==> src/rtl/seq_detect_prog.sv <==
// Runtime-programmable serial sequence detector with registered Mealy match
// output, overlap/non-overlap selection and a saturating match counter.
module seq_detect_prog #(
  parameter int unsigned          MAX_LEN     = 8,
  parameter int unsigned          CNT_W       = 8,
  parameter logic [MAX_LEN-1:0]   DEF_PATTERN = MAX_LEN'(9),
  parameter int unsigned          DEF_LEN     = 4,
  parameter bit                   DEF_OVERLAP = 1'b1,
  localparam int unsigned         LW          = $clog2(MAX_LEN) + 1
) (
  input  logic               clk,
  input  logic               rst,
  input  logic               cfg_load,
  input  logic [MAX_LEN-1:0] cfg_pattern,
  input  logic [LW-1:0]      cfg_len,
  input  logic               cfg_overlap,
  input  logic               in_valid,
  input  logic               ser_in,
  output logic               match,
  output logic [CNT_W-1:0]   match_count,
  output logic               cfg_err
);

  typedef enum logic {
    S_FILL  = 1'b0,
    S_ARMED = 1'b1
  } state_t;

  logic [MAX_LEN-1:0] pattern_q, pattern_nxt;
  logic [LW-1:0]      len_q, len_nxt;
  logic               overlap_q, overlap_nxt;
  logic [MAX_LEN-1:0] hist_q, hist_nxt;
  logic [LW-1:0]      fill_q, fill_nxt;
  logic               match_nxt;
  logic [CNT_W-1:0]   count_nxt;
  logic               cfg_err_nxt;

  state_t             state_c;
  logic [MAX_LEN-1:0] len_mask_c;
  logic [MAX_LEN-1:0] load_mask_c;
  logic [MAX_LEN-1:0] win_c;
  logic               cfg_legal_c;
  logic               hit_c;

  // Masks selecting the low len bits for the active and the incoming length
  always_comb begin
    len_mask_c  = '0;
    load_mask_c = '0;
    for (int i = 0; i < int'(MAX_LEN); i++) begin
      len_mask_c[i]  = (LW'(i) < len_q);
      load_mask_c[i] = (LW'(i) < cfg_len);
    end
  end

  // State register: configuration, history, fill and registered outputs
  always_ff @(posedge clk) begin
    if (rst) begin
      pattern_q   <= DEF_PATTERN;
      len_q       <= LW'(DEF_LEN);
      overlap_q   <= DEF_OVERLAP;
      hist_q      <= '0;
      fill_q      <= '0;
      match       <= 1'b0;
      match_count <= '0;
      cfg_err     <= 1'b0;
    end else begin
      pattern_q   <= pattern_nxt;
      len_q       <= len_nxt;
      overlap_q   <= overlap_nxt;
      hist_q      <= hist_nxt;
      fill_q      <= fill_nxt;
      match       <= match_nxt;
      match_count <= count_nxt;
      cfg_err     <= cfg_err_nxt;
    end
  end

  // Next-state logic: legal load wins over a valid bit; illegal load only flags
  always_comb begin
    pattern_nxt = pattern_q;
    len_nxt     = len_q;
    overlap_nxt = overlap_q;
    hist_nxt    = hist_q;
    fill_nxt    = fill_q;
    match_nxt   = 1'b0;
    count_nxt   = match_count;
    cfg_err_nxt = 1'b0;

    cfg_legal_c = (cfg_len != '0) && (cfg_len <= LW'(MAX_LEN));
    win_c       = {hist_q[MAX_LEN-2:0], ser_in};
    state_c     = (fill_q >= (len_q - LW'(1))) ? S_ARMED : S_FILL;
    hit_c       = in_valid && (state_c == S_ARMED) &&
                  ((win_c & len_mask_c) == (pattern_q & len_mask_c));

    if (cfg_load && cfg_legal_c) begin
      pattern_nxt = cfg_pattern & load_mask_c;
      len_nxt     = cfg_len;
      overlap_nxt = cfg_overlap;
      hist_nxt    = '0;
      fill_nxt    = '0;
      count_nxt   = '0;
    end else begin
      cfg_err_nxt = cfg_load;
      if (in_valid) begin
        hist_nxt  = win_c;
        match_nxt = hit_c;
        if (hit_c && (match_count != '1)) begin
          count_nxt = match_count + CNT_W'(1);
        end
        if (hit_c && !overlap_q) begin
          fill_nxt = '0;
        end else if (fill_q != LW'(MAX_LEN)) begin
          fill_nxt = fill_q + LW'(1);
        end
      end
    end
  end

endmodule

==> config.mk <==
export PLATFORM = ihp-sg13g2
export DESIGN_NAME = seq_detect_prog
export DESIGN_NICKNAME = d
export VERILOG_FILES = /design/src/rtl/seq_detect_prog.sv
export SDC_FILE = /design/constraint.sdc
export NUM_CORES = 1
export LEC_CHECK = 0
export BUFFER_PORTS_ARGS = -buffer_cell sg13g2_buf_4
export CAP_MARGIN = 30
export CORE_ASPECT_RATIO = 0.6
export CORE_MARGIN = 22
export CORE_UTILIZATION = 40
export CTS_BUF_LIST = sg13g2_buf_8
export DETAILED_ROUTE_END_ITERATION = 8
export SLEW_MARGIN = 20
export SYNTH_ARGS = -nofsm -noshare
export SYNTH_HDL_FRONTEND = slang
export SYNTH_SLANG_ARGS = --single-unit
==> constraint.sdc <==
create_clock -name clk -period 1.6 [get_ports clk]
set_input_delay 0.24 -clock clk [delete_from_list [all_inputs] [get_ports clk]]
set_output_delay 0.24 -clock clk [all_outputs]
set_load 0.005 [all_outputs]
==> results.md, run 1 <==
- Global Route Usage Sum: around 5.2%
- R2R Path Start: len_q[1]
- Final TNS setup: 0 ns
- Routed length per instance: roughly 23 µm
- Worst-Margin Slew: 0.242 ns
- Worst Hold End: pattern_q[5]
- Slew HR: between 90% and 100%
- Clock buffer depth: 2
- Postcts setup bufs: 0
- Die area: between 15000 and 20000 µm²
- Num ports: 28
- Vias in the first global route: roughly 1900
- Wire length on Metal3: around 3400 µm
- Flop pwr share: roughly three fifths
- Cells resized by post-CTS repair: 0
- Avg Inst Size Synth: 15.5 µm²
- Number of port buffers: 27
- Clock transition at path regs: around 0.030 ns
- Syn. warnings: 1
- Period utilisation layout: a little under nine tenths
- Seq cells post-synth: 34
- Crit path cell chain: buf_2 > or2_1 > nor4_1 > o21ai_1 > a22oi_1 > nand4_1 > a221oi_1
- Min-Delay Path Depth: 2
- Post-Syn Instances: 230
- HPWL after DPL: between 5000 and 6000 µm
- CTS Buf Count: 9
- H-tree depth: 3
- Root Driver: buf_8
- Unrepaired setup endpoints after global routing: false
- Endpoint class of the critical path: register
- Share of layout cells above drive strength 1: roughly an eighth
- Worst hold slack: 0.217 ns
- WL Metal2: ~3500 µm
- Clock power frac: between 30% and 40%
- Peak VDD IR: between 0.003 and 0.004 V
- Post-route ant nets: 0
- Drt pass-1 iters: 4
- Library cells used by synthesis: 31
- Delay-heaviest family, CP: compound AO/OA/AOI/OAI gates
- Final setup vio count: 0
- Largest net degree at the start of global routing: 9
- Comb pwr share: 7.6%
- Final Skew: approximately 0.0036 ns
- Hold buffer count at CTS: 0
- Achievable Freq: approximately 730 MHz
- Via/cell ratio: ~5.5
- Worst R2R Setup Slack: 0.23 ns
- Power Density: ~460 nW/µm²
- Worst Path Max Fanout: 6
- Most frequent cells in the layout: dfrbpq_1 (34), tiehi (34), buf_4 (28), inv_1 (24), o21ai_1 (24)
- Gpl congestion: 0.503
- Min-Delay Startpoint: rst
- Leakage power: slightly below 300 nW
- CP startpoint: len_q[1]
- Clock Sinks: 34
- Area contributors post-synth: dfrbpq_1 (47%), o21ai_1 (6.1%), and2_1 (5.1%)
- Worst path buffer plus inverter count: 1
- CP max-delay cell: dfrbpq_1
- Chip width: around 170 µm
- Metal4 Wirelength: 80 µm
- CORE AREA: a little under 9000 µm²
- Mapped cell area: 3570 µm²
- CP Class: register to register
- Hold WC Path Type: primary input to register
- Max-fanout violation count: 0
- Tmin final: between 1 and 1.5 ns
- Tap Cells: 0
- Grt total ovfl: 0
- Detailed-route via count: 1706
- Layout area overhead: 24.0%
- Synth top area share: a little under half
- Die Y: 117 µm
- Final WL: about 7000 µm
- Worst Path Required: about 1.6 ns
- Primary FF master, synth: dfrbpq_1
- Sw frac: around 18%
- Register-to-Register Path Depth: 7
- CP arrival: around 1.4 ns
- Initial Utilization: approximately 40%
- Startpoint types: register
- Cell taking the most area after synthesis: dfrbpq_1
- Diodes inserted: 0
- Clock latency on the worst-skew pair: between 0.15 and 0.2 ns
- CTS tree: done
- Seq/Total Area, Yosys: a little under half
- R2R Path End: match_count[6]
- Antenna violations before repair: 0
- Final #Nets: around 320
- Max Cap Viol: 0
- Rows: 19
- Drc violations: 0
- Outcome: complete, no violations
- Iter 0 DRT Violations: between 90 and 100
- Slowest Stage Delay on Critical Path: 0.22 ns
- Max-slew violations: 0
- First-pass GRT wire length: between 10000 and 15000 µm
- Fin. Hold Viols: 0
- Psw: between 0.0003 and 0.0004 W
- Internal: about 0.0017 W
[synthesized netlist by cell type (5+ instances only)]
cell type and number:
xor2_1 7, nand4_1 7, nand3_1 14, and2_1 20
o21ai_1 24, a21oi_1 14, dfrbpq_1 34, inv_1 18
mux2_1 5, nand2b_1 5, nand2_1 16, a22oi_1 8
nor2_1 20
[worst max path at each step]
stage                     endpoint  slack (ns)  cells after the start
floorplan           match_count[3]        0.43                      7
global placement    match_count[3]        0.24                      7
detailed placement  match_count[2]        0.18                      7
CTS                 match_count[6]        0.23                      7
global route        match_count[6]         0.1                      7
finish              match_count[6]        0.23                      7
[worst register-to-register path: stages, from the launching register on]
cell,delay (ns)
dfrbpq_1,0.22
buf_2,0.12
or2_1,0.10
nor4_1,0.14
o21ai_1,0.13
a22oi_1,0.19
nand4_1,0.16
a221oi_1,0.17
[sequential cells by signal, summed over array words and instances (netlist names)]
name	cells
cfg_err	1
fill_q	4
hist_q	7
len_q	4
match	1
match_count	8
overlap_q	1
pattern_q	8
[power groups by stage]
| stage | clock (W) | sequential [W] | combinational [W] |
|---|---|---|---|
| 6_report | 0.000675 | 0.00119 | 0.000154 |
| 3_5_place_dp | 0 | 0.00120 | 0.000152 |
| 5_1_grt | 0.000718 | 0.00120 | 0.000173 |
| 4_1_cts | 0.000683 | 0.00119 | 0.000153 |
| 3_3_place_gp | 0 | 0.00120 | 0.000151 |
| 2_1_floorplan | 0 | 0.00119 | 0.000106 |
[kinds of logic after synthesis]
| logic type | count (synthesis) | share of synthesized area [%] |
|---|---|---|
| buffers and inverters | 26 | 6.20 |
| AO/OA/AOI/OAI | 55 | 15.6 |
| flip-flops | 34 | 46.7 |
| XOR/XNOR | 11 | 4.47 |
| other | 1 | 0.203 |
| AND/OR/NAND/NOR | 98 | 24.3 |
| multiplexers | 5 | 2.54 |
[metal layers]
| metal | share of wire, % | track usage, % | up-vias |
|---|---|---|---|
| Metal2 | 50 | 12.1 | 751 |
| Metal4 | 1.1 | 0 | 0 |
| Metal3 | 49 | 9.03 | 16 |
| Metal1 | - | - | 939 |
| Metal5 | 0 | 0 | - |
[area by class of cell]
class,instances,area [µm²]
clock buffers,9,212
clock inverters,6,32.7
fillers,518,4300
inverters,18,98.0
multi-input cells,169,1670
flip-flops and latches,34,1670
tie cells,34,247
repair buffers,40,495
[per-stage QoR]
step,util [%],instance area [µm²],instances,setup WS [ns],total power (W)
6_report,50.7,4430,310,0.232,0.00202
4_1_cts,50.7,4430,310,0.234,0.00203
3_3_place_gp,47.9,4180,295,0.242,0.00135
3_5_place_dp,47.9,4180,295,0.177,0.00135
5_1_grt,50.7,4430,310,0.0964,0.00209
2_1_floorplan,-,3810,263,0.431,0.00130
Power figures use the tool's default switching activity.
==> run 2: changes to the inputs <==
- ABC_AREA: default -> 1
==> results.md, run 2 <==
- Primary FF master, synth: dfrbpq_1
- Rows: 18 (-1)
- Synth top area share: 48.9% (+2.3 points)
- Gpl congestion: 0.482 (-4.2%)
- Clock transition at path regs: 0.03 ns (about the same)
- Largest net degree at the start of global routing: 9 (unchanged)
- Via/cell ratio: 5.08 (-7.8%)
- Final setup vio count: 0 (unchanged)
- Worst Path Max Fanout: 6 (unchanged)
- Area contributors post-synth: dfrbpq_1 (49%), nand2_1 (12%), a21oi_1 (5.9%)
- Max-slew violations: 0 (unchanged)
- CP Class: register to register
- Leakage power: 255 nW (-12%)
- HPWL after DPL: 5200 µm (-7.4%)
- CP arrival: 1.44 ns (+0.05 ns)
- Power Density: 472 nW/µm² (+3.4%)
- Outcome: complete, no violations
- Cell taking the most area after synthesis: dfrbpq_1
- Clock power frac: 33.2% (-0.2 points)
- Iter 0 DRT Violations: 50 (-46%)
- Flop pwr share: 58.7% (-0.3 points)
- Vias in the first global route: 1784 (-4.5%)
- Num ports: 28 (unchanged)
- Commonest non-fill, non-tap cell in the layout: nand2_1
- Hold WC Path Type: primary input to register
- Comb pwr share: 8.1% (+0.5 points)
- Period utilisation layout: 86.5% (+0.93 points)
- Peak VDD IR: 0.00443 V (+17%)
- Top Registers: match_count: 8 flops, pattern_q: 8 flops, hist_q: 7 flops
- Final #Nets: 332 (+2.5%)
- Psw: 0.000362 W (+0.47%)
- Grt total ovfl: 0 (unchanged)
- Global Route Usage Sum: 5.12% (-0.071 points)
- CTS tree: done
- Sw frac: 17.8% (about the same)
- Drt pass-1 iters: 4 (unchanged)
- Die Y: 115 µm (-1.5%)
- Postcts setup bufs: 0 (unchanged)
- Post-route ant nets: 0 (unchanged)
- Most frequent cells in the layout: nand2_1 (56), dfrbpq_1 (34), tiehi (34), inv_1 (30), buf_4 (27)
- Clock latency on the worst-skew pair: 0.17 ns (about the same)
- Internal: 0.00167 W (+0.48%)
- Max-fanout violation count: 0 (unchanged)
- Avg Inst Size Synth: 14.2 µm² (-8.2%)
- Tap Cells: 0 (unchanged)
- Syn. warnings: 1 (unchanged)
- Final Skew: 0.00214 ns (-0.00142 ns)
- H-tree depth: 3 (unchanged)
- Clock Sinks: 34 (unchanged)
- Startpoint types: register
- Library cells used by synthesis: 25 (-19%)
- First-pass GRT wire length: 10700 µm (-7.9%)
- Antenna violations before repair: 0 (unchanged)
- Initial Utilization: 42.2% (+1.3 points)
- Root Driver: buf_8
- Share of layout cells above drive strength 1: 16.4% (+3.1 points)
- Achievable Freq: 723 MHz (-1.1%)
- CORE AREA: 8070 µm² (-7.5%)
- Endpoint class of the critical path: register
- CTS Buf Count: 9 (unchanged)
- Layout area overhead: 26.3%
- Worst Path Required: 1.66 ns (+0.03 ns)
- Worst hold slack: 0.225 ns (+0.00862 ns)
- Cells resized by post-CTS repair: 0 (unchanged)
- Post-Syn Instances: 239 (+3.9%)
- Tmin final: 1.38 ns (+0.0149 ns)
- Diodes inserted: 0 (unchanged)
- Number of port buffers: 27 (unchanged)
- Drc violations: 0 (unchanged)
- Final TNS setup: 0 ns (unchanged)
- Final WL: 6360 µm (-8.8%)
- Hold buffer count at CTS: 0 (unchanged)
- Fin. Hold Viols: 0 (unchanged)
- Chip width: 163 µm (-1.7%)
- Seq/Total Area, Yosys: 48.9% (+2.3 points)
- Seq cells post-synth: 34 (unchanged)
- Most numerous cell in the Yosys netlist: nand2_1
- Die area: 18800 µm² (-3.2%)
- Routed length per instance: 20.0 µm (-11%)
- Clock buffer depth: 2 (unchanged)
- Most instantiated cells after synthesis: nand2_1 (56), dfrbpq_1 (34), inv_1 (24), nor2_1 (23), a21oi_1 (22)
- Unrepaired setup endpoints after global routing: false
- Mapped cell area: 3400 µm² (-4.6%)
- Detailed-route via count: 1614 (-5.4%)
- Worst-Margin Slew: 0.268 ns (+0.0260 ns)
- Max Cap Viol: 0 (unchanged)
- Slew HR: 89.3% (-1.0 points)
[run 2: path summary, 6_finish.rpt]
kind | depth (start not counted) | to | slack [ns] | from
hold reg to reg | 2 | match_count[2] | 0.30 | match_count[2]
hold / removal | 2 | cfg_err | 0.23 | cfg_load
setup reg to reg | 9 | fill_q[2] | 0.22 | len_q[3]
setup / recovery | 9 | fill_q[2] | 0.22 | len_q[3]
[run 2: per-layer routing]
layer / vias up / global-route usage (%) / wire, µm
Metal5: - / 0 / 0
Metal4: 0 / 0 / 62
Metal3: 11 / 9.50 / 3280
Metal2: 695 / 11.1 / 3020
Metal1: 908 / - / -
[run 2: logic make-up (layout without fill, tap and decap cells)]
group                  after synthesis  count (layout)  synth area share (%)
flip-flops                          34              34                  48.9
XOR/XNOR                            11              11                  4.69
other                                1              34                 0.213
AND/OR/NAND/NOR                    118             118                  28.3
AO/OA/AOI/OAI                       44              44                  12.1
buffers and inverters               31              77                  5.76
[run 2: power by group through the flow]
stage / Sequential [W] / Clock [W] / Combinational [W]
6_report: 0.00119 / 0.000674 / 0.000165
3_5_place_dp: 0.00120 / 0 / 0.000163
3_3_place_gp: 0.00120 / 0 / 0.000163
5_1_grt: 0.00119 / 0.000727 / 0.000188
2_1_floorplan: 0.00120 / 0 / 0.000107
4_1_cts: 0.00119 / 0.000690 / 0.000164
[run 2: final cells by class]
cell class	instances	area [µm²]
tie	34	247
sequential	34	1670
clock inverter	6	32.7
timing repair buffer	35	452
inverter	27	156
clock buffer	9	212
multi-input combinational	173	1530
fill	476	3770
[run 2: critical path, stage by stage, from the launching register on]
cell and delay, ns:
dfrbpq_1 0.23, nor3_1 0.19, nor2_1 0.08, nor2_1 0.08, nand2_1 0.06, a21oi_1 0.10, nand3_1 0.27, a21oi_2 0.14
nand2_1 0.07, nor2b_1 0.08
[run 2: metrics by stage]
stage                     setup WS, ns  instance area, µm²  std cells  total power (W)  utilization, %
after CTS                        0.217                4300        318          0.00205            53.3
after global routing            0.0397                4300        318          0.00211            53.3
after detailed placement         0.130                4060        303          0.00136            50.3
after floorplan                  0.457                3640        272          0.00130               -
after global placement          0.0466                4060        303          0.00137            50.3
final                            0.217                4300        318          0.00203            53.3
